`config.mk`:
```
export PLATFORM = asap7
export DESIGN_NAME = alu4_serial_ctrl
export DESIGN_NICKNAME = d
export VERILOG_FILES = /design/src/rtl/alu4_serial_ctrl.sv
export SDC_FILE = /design/constraint.sdc
export NUM_CORES = 1
export LEC_CHECK = 0
export BUFFER_PORTS_ARGS = -buffer_cell BUFx2_ASAP7_75t_R
export CAP_MARGIN = 20
export CORE_UTILIZATION = 40
export CORNER = TC
export CTS_CLUSTER_DIAMETER = 30
export DETAILED_ROUTE_END_ITERATION = 8
export SETUP_SLACK_MARGIN = 15.0
export SYNTH_ARGS = -nofsm -noshare
export SYNTH_HDL_FRONTEND = slang
export SYNTH_SLANG_ARGS = --single-unit
```
`constraint.sdc`:
```
# times in ps, capacitances in fF
create_clock -name clk -period 797 [get_ports clk]
set_clock_uncertainty 15 [all_clocks]
set_input_delay 39.85 -clock clk [delete_from_list [all_inputs] [get_ports clk]]
set_output_delay 39.85 -clock clk [all_outputs]
set_load 5 [all_outputs]
```
`src/rtl/alu4_serial_ctrl.sv`:
```
// +--------------------------------------------------------------------------+
// | alu4_serial_ctrl: nibble-serial sequencer over one shared 4-bit ALU slice |
// | Rev 1.0                                                                   |
// +--------------------------------------------------------------------------+
`default_nettype none

module alu4_serial_ctrl #(
  parameter int NIBBLES = 4
) (
  input  logic                   clk,
  input  logic                   rst_n,
  input  logic                   in_valid,
  output logic                   in_ready,
  input  logic [2:0]             op,
  input  logic [4*NIBBLES-1:0]   a,
  input  logic [4*NIBBLES-1:0]   b,
  output logic                   out_valid,
  input  logic                   out_ready,
  output logic [4*NIBBLES-1:0]   result,
  output logic                   zero,
  output logic                   overflow,
  output logic                   carry,
  output logic                   size
);

  localparam int W     = 4 * NIBBLES;
  localparam int IDX_W = (NIBBLES > 2) ? $clog2(NIBBLES) : 1;
  localparam logic [IDX_W-1:0] LAST_IDX = IDX_W'(NIBBLES - 1);

  typedef enum logic [1:0] {
    IDLE = 2'd0,
    RUN  = 2'd1,
    DONE = 2'd2
  } state_t;

  state_t           state_q, state_d;
  logic [2:0]       op_q, op_d;
  logic [W-1:0]     a_q, a_d, b_q, b_d, result_q, result_d;
  logic [IDX_W-1:0] idx_q, idx_d;
  logic             cin_q, cin_d;
  logic             zero_q, zero_d, ovf_q, ovf_d, carry_q, carry_d, size_q, size_d;

  logic             is_arith, inv_b;
  logic [3:0]       a_nib, b_nib, nib_res;
  logic [4:0]       sum5;
  logic             nib_cout, nib_ovf;

  // Add, sub, signed-less-than and equality all go through the adder; the last three subtract.
  always_comb begin
    is_arith = (op_q[2:1] == 2'b00) || (op_q[2:1] == 2'b11);
    inv_b    = (op_q == 3'b001) || (op_q[2:1] == 2'b11);
    a_nib    = a_q[4*idx_q +: 4];
    b_nib    = inv_b ? ~b_q[4*idx_q +: 4] : b_q[4*idx_q +: 4];
    sum5     = {1'b0, a_nib} + {1'b0, b_nib} + {4'b0000, cin_q};
    nib_res  = sum5[3:0];
    nib_cout = 1'b0;
    case (op_q)
      3'b010:  nib_res = ~a_nib;
      3'b011:  nib_res = a_nib & b_nib;
      3'b100:  nib_res = a_nib | b_nib;
      3'b101:  nib_res = a_nib ^ b_nib;
      default: nib_cout = sum5[4];
    endcase
    nib_ovf = is_arith && (a_nib[3] == b_nib[3]) && (nib_res[3] != a_nib[3]);
  end

  always_comb begin
    state_d  = state_q;
    op_d     = op_q;
    a_d      = a_q;
    b_d      = b_q;
    idx_d    = idx_q;
    cin_d    = cin_q;
    result_d = result_q;
    zero_d   = zero_q;
    ovf_d    = ovf_q;
    carry_d  = carry_q;
    size_d   = size_q;
    case (state_q)
      IDLE: begin
        if (in_valid) begin
          op_d    = op;
          a_d     = a;
          b_d     = b;
          idx_d   = '0;
          cin_d   = (op == 3'b001) || (op[2:1] == 2'b11);
          state_d = RUN;
        end
      end
      RUN: begin
        result_d[4*idx_q +: 4] = nib_res;
        cin_d                  = nib_cout;
        if (idx_q == LAST_IDX) begin
          zero_d  = (result_d == '0);
          ovf_d   = nib_ovf;
          carry_d = nib_cout;
          size_d  = (op_q == 3'b110) ? (nib_res[3] ^ nib_ovf) :
                    (op_q == 3'b111) ? (result_d == '0) : 1'b0;
          state_d = DONE;
        end else begin
          idx_d = idx_q + 1'b1;
        end
      end
      DONE: begin
        if (out_ready) state_d = IDLE;
      end
      default: state_d = IDLE;
    endcase
  end

  always_ff @(posedge clk or negedge rst_n) begin
    if (!rst_n) begin
      state_q  <= IDLE;
      op_q     <= '0;
      a_q      <= '0;
      b_q      <= '0;
      idx_q    <= '0;
      cin_q    <= 1'b0;
      result_q <= '0;
      zero_q   <= 1'b0;
      ovf_q    <= 1'b0;
      carry_q  <= 1'b0;
      size_q   <= 1'b0;
    end else begin
      state_q  <= state_d;
      op_q     <= op_d;
      a_q      <= a_d;
      b_q      <= b_d;
      idx_q    <= idx_d;
      cin_q    <= cin_d;
      result_q <= result_d;
      zero_q   <= zero_d;
      ovf_q    <= ovf_d;
      carry_q  <= carry_d;
      size_q   <= size_d;
    end
  end

  assign in_ready  = (state_q == IDLE);
  assign out_valid = (state_q == DONE);
  assign result    = result_q;
  assign zero      = zero_q;
  assign overflow  = ovf_q;
  assign carry     = carry_q;
  assign size      = size_q;

endmodule

`default_nettype wire

```
## Word-level counts from Yosys, hierarchy flattened

Cells that the tools add are included.

| operators by class | value |
|---|---|
| equality and inequality tests | 19 |
| shift operators | 4 |
| muxes and demuxes | 15 |
| add/sub/neg operators | 4 |
| reductions and logical operators | 15 |
| bitwise operators | 6 |

Operators with widths:

| kind | count |
|---|---|
| 4-bit negator with 34-bit output | 1 |
| 4-bit by 34-bit variable shift with 16-bit output (first input constant) | 1 |
| 4-bit by 34-bit variable part select with 16-bit output | 1 |
| 16-bit by 5-bit variable part select with 4-bit output | 2 |
| 16-bit bitwise mux | 1 |
| 16-bit zero test | 1 |
| 4-bit case mux with 4 select lines | 1 |
| 3-bit == test (second input constant) | 4 |
| 2-bit two-way mux | 5 |
| 2-bit == test (second input constant) | 4 |
| 4-bit inverter | 2 |
| 3-bit by 1-bit == test with 1-bit output (second input constant) | 2 |
| 3-bit by 2-bit == test with 1-bit output (second input constant) | 2 |
| 2-bit inequality test (second input constant) | 3 |
| 2-bit case mux with 3 select lines | 1 |
| 2-bit AND reduction | 3 |
| 3-bit AND reduction | 2 |
| 4-bit by 4-bit adder with 5-bit output | 1 |
| 5-bit by 1-bit adder with 5-bit output | 1 |
| 4-bit AND | 1 |
| 2-bit zero test | 2 |
| 1-bit two-way mux | 4 |
| 4-bit two-way mux | 1 |
| 4-bit bitwise OR | 1 |
| other kinds (13) | 16 |

| storage, ports and cells | value |
|---|---|
| logic and storage cells | 74 |
| output and inout bits | 22 |
| input port bits | 39 |
| bits in registers | 60 |

## Depth between registers and ports, before layout

Gate-level depths: netlist (run 1).

| logic depth | value |
|---|---|
| depth after elaboration | 11 |
| mapped depth | 17 |
| gate-level depth less buffers | 15 |

## Worst setup path before layout (run 1)

No wires, ideal clock.

| path | value |
|---|---|
| kind | register -> register |
| from | register idx_q[0] |
| to | register zero_q, in the netlist zero |
| buffers on the path | 2 |
| library setup time | 26.6 ps |
| path slack | 199.1 ps |
| clock period less this slack | 597.9 ps |
| stages on the path, launching flop included | 17 |
| arrival | 556.3 ps |
| required time | 755.4 ps |
| cells stage by stage | DFFASRHQNx1 -> BUFx6f -> BUFx2 -> OA211x2 -> NOR2x1 -> XOR2x2 -> FAx1 -> INVx1 -> FAx1 -> OA33x2 -> OA211x2 -> AND2x4 -> OA22x2 -> OA22x2 -> OR4x1 -> OR3x1 -> OAI21x1 |

| on the way | value |
|---|---|
| cells in the longest elaborated chain, start to end | 9 |
| elaborated cells between the ends (all ways) | 18 |
| those cells by class | add/sub: 3; eq/ne: 1; shift: 4; mux: 3; bitwise: 5; reduce/logical: 2 |

RTL lines:

| what | RTL line | source |
|---|---|---|
| from (decl) | 39 | `logic [IDX_W-1:0] idx_q, idx_d;` |
| from (signal assigned) | 129 | `idx_q <= idx_d;` |
| 16-bit by 5-bit variable part select with 4-bit output | 53 | `b_nib = inv_b ? ~b_q[4*idx_q +: 4] : b_q[4*idx_q +: 4];` |
| 4-bit inverter | 53 |  |
| 4-bit two-way mux | 53 |  |
| 4-bit by 4-bit adder with 5-bit output | 54 | `sum5 = {1'b0, a_nib} + {1'b0, b_nib} + {4'b0000, cin_q};` |
| 5-bit by 1-bit adder with 5-bit output | 54 |  |
| 4-bit case mux with 4 select lines | 57 | `case (op_q)` |
| 4-bit by 34-bit variable part select with 16-bit output | 91 | `result_d[4*idx_q +: 4] = nib_res;` |
| 16-bit bitwise mux | 91 |  |
| 16-bit zero test | 94 | `zero_d = (result_d == '0);` |
| to (signal assigned) | 132 | `zero_q <= zero_d;` |
| to (decl) | 41 | `logic zero_q, zero_d, ovf_q, ovf_d, carry_q, carry_d, size_q, size_d;` |

Parallel ways exist; a longest one is shown, timed or not.
A chain may end at the register's enable or synchronous reset.

## Final worst setup path (run 1)

| path | value |
|---|---|
| from | register op_q[1] |
| to | register zero_q, in the netlist zero |

| on the way | value |
|---|---|
| cells in the longest elaborated chain, start to end | 9 |
| elaborated cells between the ends (all ways) | 17 |
| those cells by class | add/sub: 2; eq/ne: 6; shift: 1; mux: 3; bitwise: 3; reduce/logical: 2 |

RTL lines:

| what | RTL line | source |
|---|---|---|
| from (decl) | 37 | `logic [2:0] op_q, op_d;` |
| from (signal assigned) | 126 | `op_q <= op_d;` |
| 3-bit by 1-bit == test with 1-bit output / 2-bit == test (equally long branches) | 51 | `inv_b = (op_q == 3'b001) \|\| (op_q[2:1] == 2'b11);` |
| 1-bit logical OR | 51 |  |
| 4-bit two-way mux | 53 |  |
| 4-bit by 4-bit adder with 5-bit output | 54 |  |
| 5-bit by 1-bit adder with 5-bit output | 54 |  |
| 4-bit case mux with 4 select lines * | 57 |  |
| 4-bit by 34-bit variable part select with 16-bit output * | 91 |  |
| 16-bit bitwise mux * | 91 |  |
| 16-bit zero test * | 94 |  |

Mark *: on every way between the ends. The rest lies on a longest branch, timed or not.

==> results of run 1 <==
## sequential cells by signal (all words and copies together), names as in the netlist
| signal | cells |
|---|---|
| a_q | 16 |
| b_q | 16 |
| carry | 1 |
| cin_q | 1 |
| idx_q | 2 |
| op_q | 3 |
| overflow | 1 |
| result | 16 |
| size | 1 |
| state_q | 2 |
| zero | 1 |
## logic make-up (layout without fill, tap and decap cells)
kind of cell             count (synthesis)  in the layout  share of synthesized area [%]
AND/OR/NAND/NOR                        155            155                          23.79
AO/OA/AOI/OAI                          134            134                          27.29
buffers and inverters                   68            198                          6.997
flip-flops                              60             60                          38.98
XOR/XNOR                                 7              7                          1.949
adder cells (fa/ha/maj)                  3              3                         0.9245
other                                    1             60                        0.07496
## synth_stat cells, types with 3 or more instances
cell / instances
AO211x2: 9
NAND2x1: 25
BUFx4f: 3
BUFx6f: 3
XOR2x2: 4
INVx1: 43
OR4x1: 5
AO21x1: 59
AND3x1: 13
OA211x2: 14
OA21x2: 16
AND2x2: 25
BUFx2: 14
OA31x2: 3
OR2x2: 11
OAI21x1: 7
AOI211x1: 8
AO32x1: 3
OA22x2: 3
OR3x1: 22
NOR2x1: 47
DFFASRHQNx1: 60
## per-stage QoR
stage / hold WS (ps) / instance area (um2)
6_report: -0.6978 / 73.26
2_1_floorplan: 3.687 / 60.93
5_1_grt: 4.713 / 73.26
3_5_place_dp: 44.99 / 66.56
4_1_cts: 0.02327 / 73.19
3_3_place_gp: 43.34 / 66.56
## critical path, cell delays in order (launching register included)
cell and delay, ps:
DFFASRHQNx1 92, INVx2 35, OR3x1 44, NAND2x1 30, XOR2x2 35, FAx1 21
INVx1 27, FAx1 72, OA33x2 40, OA211x2 42, AND2x4 24, OA22x2 26
OA22x2 25, OR4x1 44, OR3x1 34, OAI21x1 13
## worst max path at each step
| stage | start | end | slack (ps) | cells past startpoint |
|---|---|---|---|---|
| 5_1_grt | op_q[1] | zero | 135 | 15 |
| 3_3_place_gp | idx_q[1] | zero | 166 | 14 |
| 3_5_place_dp | op_q[1] | zero | 157 | 15 |
| 6_report | op_q[1] | zero | 156 | 15 |
| 2_1_floorplan | idx_q[0] | zero | 199 | 16 |
| 4_1_cts | idx_q[1] | zero | 159 | 14 |
## cell type report
class | instances | area, um2 | share of cell area [%]
multi-input cells | 299 | 31.48 | 42.97
clock buffers | 13 | 1.443 | 1.970
tie cells | 60 | 2.624 | 3.582
well taps | 88 | 2.566 | 3.502
inverters | 47 | 2.187 | 2.985
repair buffers | 137 | 10.13 | 13.83
clock inverters | 1 | 0.08748 | 0.1194
flip-flops and latches | 60 | 22.74 | 31.04
## layer usage
| metal | vias to the layer above | track usage, % | wire, um |
|---|---|---|---|
| M2 | 2467 | 17.84 | 495 |
| M1 | 1777 | - | - |
| M6 | 0 | 0 | 0 |
| M3 | 208 | 15.69 | 605 |
| M5 | 0 | 2.767 | 34 |
| M4 | 37 | 2.388 | 94 |
| M7 | - | 0 | 0 |
## cells in the final DEF (no fill, tap or decap), types with 7 or more instances in the layout
cell           n
AO211x2        9
NAND2x1       25
BUFx4          9
OA21x2        16
AND2x2        25
INVx1         43
OR3x1         22
AOI211x1       8
TIEHIx1       60
AO21x1        59
DFFASRHQNx1   60
OR2x2         11
AND3x1        13
BUFx2        133
OA211x2       14
NOR2x1        47
OAI21x1        7
## repair_timing
item,in CTS,in global routing
setup endpoints to repair,0,0
hold endpoints to repair,36,1
hold buffers,70,1
==> reports/qor.yml, run 1 <==
critical_path:
  reg2reg_depth: 15
  r2r_slack_ps: 156
  crit_required_ps: 826
  r2r_end: "zero"
  path_max_fanout: 10
  critPathLaunchType: "flop"
  r2r-start: "op_q[1]"
  end_kind: "flop"
  worstSetupPathType: "reg -> reg"
  cp.arrival_ps: 669
run_status:
  status: "complete, but fails checks"
  violations: "hold timing"
floorplanning:
  die_y_um: 14.08
  start_util_pct: 40.79
  dieArea_um2: 198.2
  core_um2: 143.1
  die_width_um: 14.08
  boundaryPins: 61
  rows: 44
sta:
  period_share_pct: 80.37
  rsz0062_at_grt: "false"
  worstMarginPinSlew_ps: 200.9
  final.setup.worst_slack_ps: 156.4
  hold_violations: 1
  period_needed_ps: 640.6
  slew_viol_final: 0
  setup_viol: 0
  slew_headroom_pct: 37.23
  finalSetupTns_ps: 0
  fmax_mhz: 1561
  whs_ps: -0.6978
logic_synthesis:
  yosysUniqueCellTypes: 46
  netlist_top_cells_area: "DFFASRHQNx1 (39%), AO21x1 (8.8%), NOR2x1 (7.0%)"
  ys_seq_area_share_pct: 38.98
  yosysWarnings: 1
  synth_area_um2: 58.35
  netlist_instances: 428
  synthFlopType: "DFFASRHQNx1"
  ys_async_sr_fraction_pct: 100.0
  synth.avg_cell_area_um2: 0.1363
  synth-seq-cells: 60
  synth_top_area_share_pct: 38.98
  synth_top_area_cell: "DFFASRHQNx1"
routing:
  wire_per_inst_um: 1.745
  firstDrtPassIters: 4
  drt_iter0_drc: 128
  vias: 4489
  via_per_inst: 6.367
  drc: 0
  antenna_left: 0
  routed_wl_mm: 1.230
clock_network:
  h-tree-depth: 3
  cts_buffer_depth: 2
  post_cts_resized: 0
  cts_setup_buffers: 0
  clk_pin_slew_ps: 22
  cts_root_buffer: "BUFx4"
  clock-sinks: 60
  cts_tree: "built"
  cts_buffers: 9
  clkLatencyLatePin_ps: 64
grt:
  grt_pass1_wl_mm: 1.996
  first_global_vias: 4242
  grt_start_max_net_pins: 73
  grt.total_usage_pct: 7.911
  grt-ovfl-total: 0
layout:
  final_util_pct: 51.21
  nFillCells: 777
  area_growth_syn_to_layout_pct: 25.56
  layout.nets: 655
  drive_gt1_share_pct: 40.36
  finalNonFillerCells: 705
  antenna_cells: 0
placement:
  post-place-ws_ps: 157.1
  io_buffers: 60
  routabilityCongestion: 0.6101
  placed_cells: 620
  dpl.hpwl_um: 925.8
flow_run:
  drv_cap: 0
min_path:
  hold_class: "in -> async"
Power of run 1 is left out: the tool's default activity adds up to more than one toggle a clock period on the data nets, which glitch-free logic cannot reach.
==> inputs of run 2 (changes only) <==
==> constraint.sdc (replaced) <==
# times in ps, capacitances in fF
create_clock -name clk -period 604 [get_ports clk]
set_clock_uncertainty 15 [all_clocks]
set_input_delay 30.2 -clock clk [delete_from_list [all_inputs] [get_ports clk]]
set_output_delay 30.2 -clock clk [all_outputs]
set_load 5 [all_outputs]
==> reports/qor.yml, run 2 (synthesized netlist as in run 1, its figures left out) <==
clock_network:
  cts_buffer_depth: 2
  clkLatencyLatePin_ps: 63
  clock-sinks: 60
  cts_root_buffer: "BUFx4"
  post_cts_resized: 0
  cts_buffers: 9
  cts_tree: "built"
  clk_pin_slew_ps: 19
  h-tree-depth: 3
routing:
  drc: 0
  vias: 4572
  firstDrtPassIters: 3
  m2Wirelength_um: 504
  routed_wl_mm: 1.285
  top_layer: "M5"
  via_per_inst: 6.350
  wl_m3_um: 643
  drt_iter0_drc: 85
  wire_per_inst_um: 1.785
  routed-wl-m4_um: 99
  antenna_left: 0
floorplanning:
  dieArea_um2: 198.2
  rows: 44
  boundaryPins: 61
  start_util_pct: 40.79
  die_y_um: 14.08
  die_width_um: 14.08
  core_um2: 143.1
sta:
  slew_viol_final: 0
  rsz0062_at_grt: "false"
  finalSetupTns_ps: 0
  hold_violations: 0
  setup_viol: 0
  fmax_mhz: 1741
  slew_headroom_pct: 40.20
  worstMarginPinSlew_ps: 191.4
  period_needed_ps: 574.3
  period_share_pct: 95.08
layout:
  nFillCells: 783
  antenna_cells: 0
  multi_input_area_um2: 31.54
  final-seq-area_um2: 22.74
  final_cell_mix: "BUFx2 (133), DFFASRHQNx1 (60), TIEHIx1 (60)"
  drive_gt1_share_pct: 41.93
  layout.nets: 670
  layout_commonest_cell: "BUFx2"
  area_growth_syn_to_layout_pct: 28.24
min_path:
  min_path_cells: 4
  hold_class: "in -> reg"
  min-delay-start: "a[2]"
  hold_end: "a_q[2]"
critical_path:
  r2r_slack_ps: 30
  cp.arrival_ps: 604
  cp_cell_sequence: "BUFx6f -> NAND2x1 -> OA211x2 -> NOR2x2 -> XOR2x2 -> FAx1 -> INVx1 -> FAx1 -> OA33x2 -> OA211x2 -> AND2x4 -> OA22x2 -> OA21x2 -> OR4x1 -> OR3x1 -> OAI21x1"
  slowest_stage: "DFFASRHQNx1"
  path_max_fanout: 17
  crit_required_ps: 634
  critPathLaunchType: "flop"
  end_kind: "flop"
  r2r-start: "idx_q[1]"
  cp_num_cells: 16
  critPathMaxStageDelay_ps: 64
  r2r_end: "zero"
  cp.buffers_inverters: 2
  worstSetupPathType: "reg -> reg"
  cp_top_family: "compound AO/OA/AOI/OAI gates"
  reg2reg_depth: 16
placement:
  io_buffers: 60
  routabilityCongestion: 0.6051
  dpl.hpwl_um: 974.4
grt:
  grt-ovfl-total: 0
  grt.total_usage_pct: 8.105
  grt_start_max_net_pins: 61
  grt_pass1_wl_mm: 2.005
  first_global_vias: 4166
flow_run:
  drv_cap: 0
run_status:
  status: "complete, no violations"
[run 2: cell types whose count changed in the layout (fill, tap and decap cells not counted), sizes merged]
cell	change
BUF	+15
[run 2: layout make-up]
cell class	instances	share of cell area (%)
Clock buffer	13	2.163
Clock inverter	1	0.09743
Inverter	47	2.923
Multi-Input combinational cell	299	42.15
Sequential cell	60	30.40
Tap cell	88	3.429
Tie cell	60	3.507
Timing Repair Buffer	152	15.34
[run 2: repair_timing]
action                                 CTS  global route
endpoints found under the hold margin   47             1
pin swaps                                1             1
hold buffers                            72             1
setup buffers                            0             1
setup endpoints to repair                2             2
[run 2: worst max path at each step]
stage | endpoint | slack, ps | start
after detailed placement | zero | 9 | idx_q[1]
final | zero | 30 | idx_q[1]
after global placement | zero | 14 | idx_q[1]
after global routing | zero | 15 | idx_q[1]
after floorplan | zero | 17 | idx_q[1]
after CTS | zero | 17 | idx_q[1]
[run 2: stage by stage]
step | instances | worst slack (ps) | util [%] | cell area [um2] | hold WS, ps
floorplan | 487 | 16.90 | - | 61.15 | -5.963
global placement | 632 | 14.31 | 47.34 | 67.72 | 39.80
detailed placement | 632 | 8.902 | 47.34 | 67.72 | 40.02
CTS | 718 | 16.56 | 52.19 | 74.66 | 2.072
global route | 720 | 15.25 | 52.30 | 74.82 | 0.2954
finish | 720 | 29.74 | 52.30 | 74.82 | 5.109
[run 2: layer usage]
metal | vias to the layer above | GRT usage (%)
M3 | 230 | 16.48
M7 | - | 0
M2 | 2496 | 17.69
M6 | 0 | 0
M1 | 1807 | -
M4 | 39 | 2.448
M5 | 0 | 2.957
[run 2: worst min-delay path, stage by stage]
cell and delay, ps:
BUFx2 15, BUFx2 17, BUFx2 17, AO21x1 19
Power of run 2 is left out for the same reason.
==> inputs of run 3 (changes only) <==
--- a/config.mk
+++ b/config.mk
@@ -5,7 +5,7 @@
 export SDC_FILE = /design/constraint.sdc
 export NUM_CORES = 1
 export LEC_CHECK = 0
-export BUFFER_PORTS_ARGS = -buffer_cell BUFx2_ASAP7_75t_R
+export BUFFER_PORTS_ARGS = -buffer_cell BUFx3_ASAP7_75t_R
 export CAP_MARGIN = 20
 export CORE_UTILIZATION = 40
 export CORNER = TC
==> reports/qor.yml, run 3 (synthesized netlist as in run 1, its figures left out) <==
run_status:
  status: "complete, no violations"
clock_network:
  cts_buffers: 9
  clock-sinks: 60
  clk_pin_slew_ps: 20
  post_cts_resized: 0
  h-tree-depth: 3
  cts_tree: "built"
  cts_buffer_depth: 2
  cts_root_buffer: "BUFx4"
  clkLatencyLatePin_ps: 63
sta:
  rsz0062_at_grt: "false"
  slew_headroom_pct: 17.04
  setup_viol: 0
  worstMarginPinSlew_ps: 265.5
  period_needed_ps: 573.9
  period_share_pct: 95.01
  slew_viol_final: 0
  finalSetupTns_ps: 0
  hold_violations: 0
  fmax_mhz: 1743
routing:
  routed_wl_mm: 1.303
  drt_iter0_drc: 137
  drc: 0
  wire_per_inst_um: 1.735
  vias: 4689
  antenna_left: 0
  firstDrtPassIters: 4
  via_per_inst: 6.244
grt:
  grt_start_max_net_pins: 73
  grt_pass1_wl_mm: 2.102
  grt.total_usage_pct: 8.429
  first_global_vias: 4401
  grt-ovfl-total: 0
floorplanning:
  start_util_pct: 40.79
  dieArea_um2: 198.2
  die_y_um: 14.08
  core_um2: 143.1
  die_width_um: 14.08
  boundaryPins: 61
  rows: 44
critical_path:
  path_max_fanout: 17
  r2r_end: "zero"
  worstSetupPathType: "reg -> reg"
  r2r_slack_ps: 30
  cp.arrival_ps: 603
  critPathLaunchType: "flop"
  end_kind: "flop"
  reg2reg_depth: 16
  crit_required_ps: 633
  r2r-start: "idx_q[1]"
min_path:
  hold_class: "in -> reg"
  hold_end: "b_q[6]"
  min-delay-start: "b[6]"
  min_path_cells: 4
placement:
  dpl.hpwl_um: 959.8
  routabilityCongestion: 0.6085
  io_buffers: 60
layout:
  drive_gt1_share_pct: 44.65
  layout_commonest_cell: "BUFx2"
  final_cell_mix: "BUFx2 (105), BUFx3 (76), DFFASRHQNx1 (60), TIEHIx1 (60), AO21x1 (59)"
  layout.nets: 699
  area_growth_syn_to_layout_pct: 33.58
  antenna_cells: 0
flow_run:
  drv_cap: 0
-- run 3: changes by cell type in the layout (fill, tap and decap cells not counted) --
cell	change
BUFx10	+2
BUFx2	-28
BUFx3	+59
BUFx6f	-1
BUFx8	-2
INVx4	+1
-- run 3: per-stage QoR --
step	worst slack (ps)	area, um2	util [%]	instances	hold slack (ps)
2_1_floorplan	16.90	61.15	-	487	-5.963
3_3_place_gp	13.38	68.37	47.79	630	38.34
3_5_place_dp	6.530	68.37	47.79	630	38.52
4_1_cts	32.28	76.20	53.26	727	0.1183
5_1_grt	17.79	77.94	54.48	751	0.1066
6_report	30.12	77.94	54.48	751	3.976
-- run 3: worst max-delay path, stage by stage, from the launching register on --
cell and delay, ps:
DFFASRHQNx1 64, BUFx6f 30, NAND2x1 10, OA211x2 43, NOR2x2 16, XOR2x2 30
FAx1 21, INVx1 26, FAx1 54, OA33x2 41, OA211x2 41, AND2x4 24
OA22x2 26, OA21x2 23, OR4x1 40, OR3x1 33, OAI21x1 13
-- run 3: layer usage --
metal	track usage [%]	vias up	routed length (um)
M1	-	1867	-
M2	18.55	2565	518
M3	17.32	219	659
M4	2.469	38	90
M5	2.724	0	34
M6	0	0	0
M7	0	-	0
-- run 3: worst max path at each step --
| stage | slack [ps] | to | start | cells past startpoint |
|---|---|---|---|---|
| final | 30 | zero | idx_q[1] | 16 |
| after global routing | 18 | zero | idx_q[1] | 16 |
| after global placement | 13 | zero | idx_q[1] | 16 |
| after floorplan | 17 | zero | idx_q[1] | 17 |
| after CTS | 32 | zero | idx_q[1] | 16 |
| after detailed placement | 7 | zero | idx_q[1] | 16 |
-- run 3: area by class of cell --
cell class	count	area, um2
Multi-Input combinational cell	299	31.54
Clock buffer	14	1.750
Clock inverter	2	0.1604
Tie cell	60	2.624
Tap cell	88	2.566
Sequential cell	60	22.74
Timing Repair Buffer	181	14.38
Inverter	47	2.187
Fill cell	806	65.11
-- run 3: timing repair --
item	4_1_cts	5_1_grt
setup buffers	1	0
hold buffers	80	24
endpoints found under the setup margin	2	0
endpoints found under the hold margin	97	24
Power of run 3 is left out for the same reason.
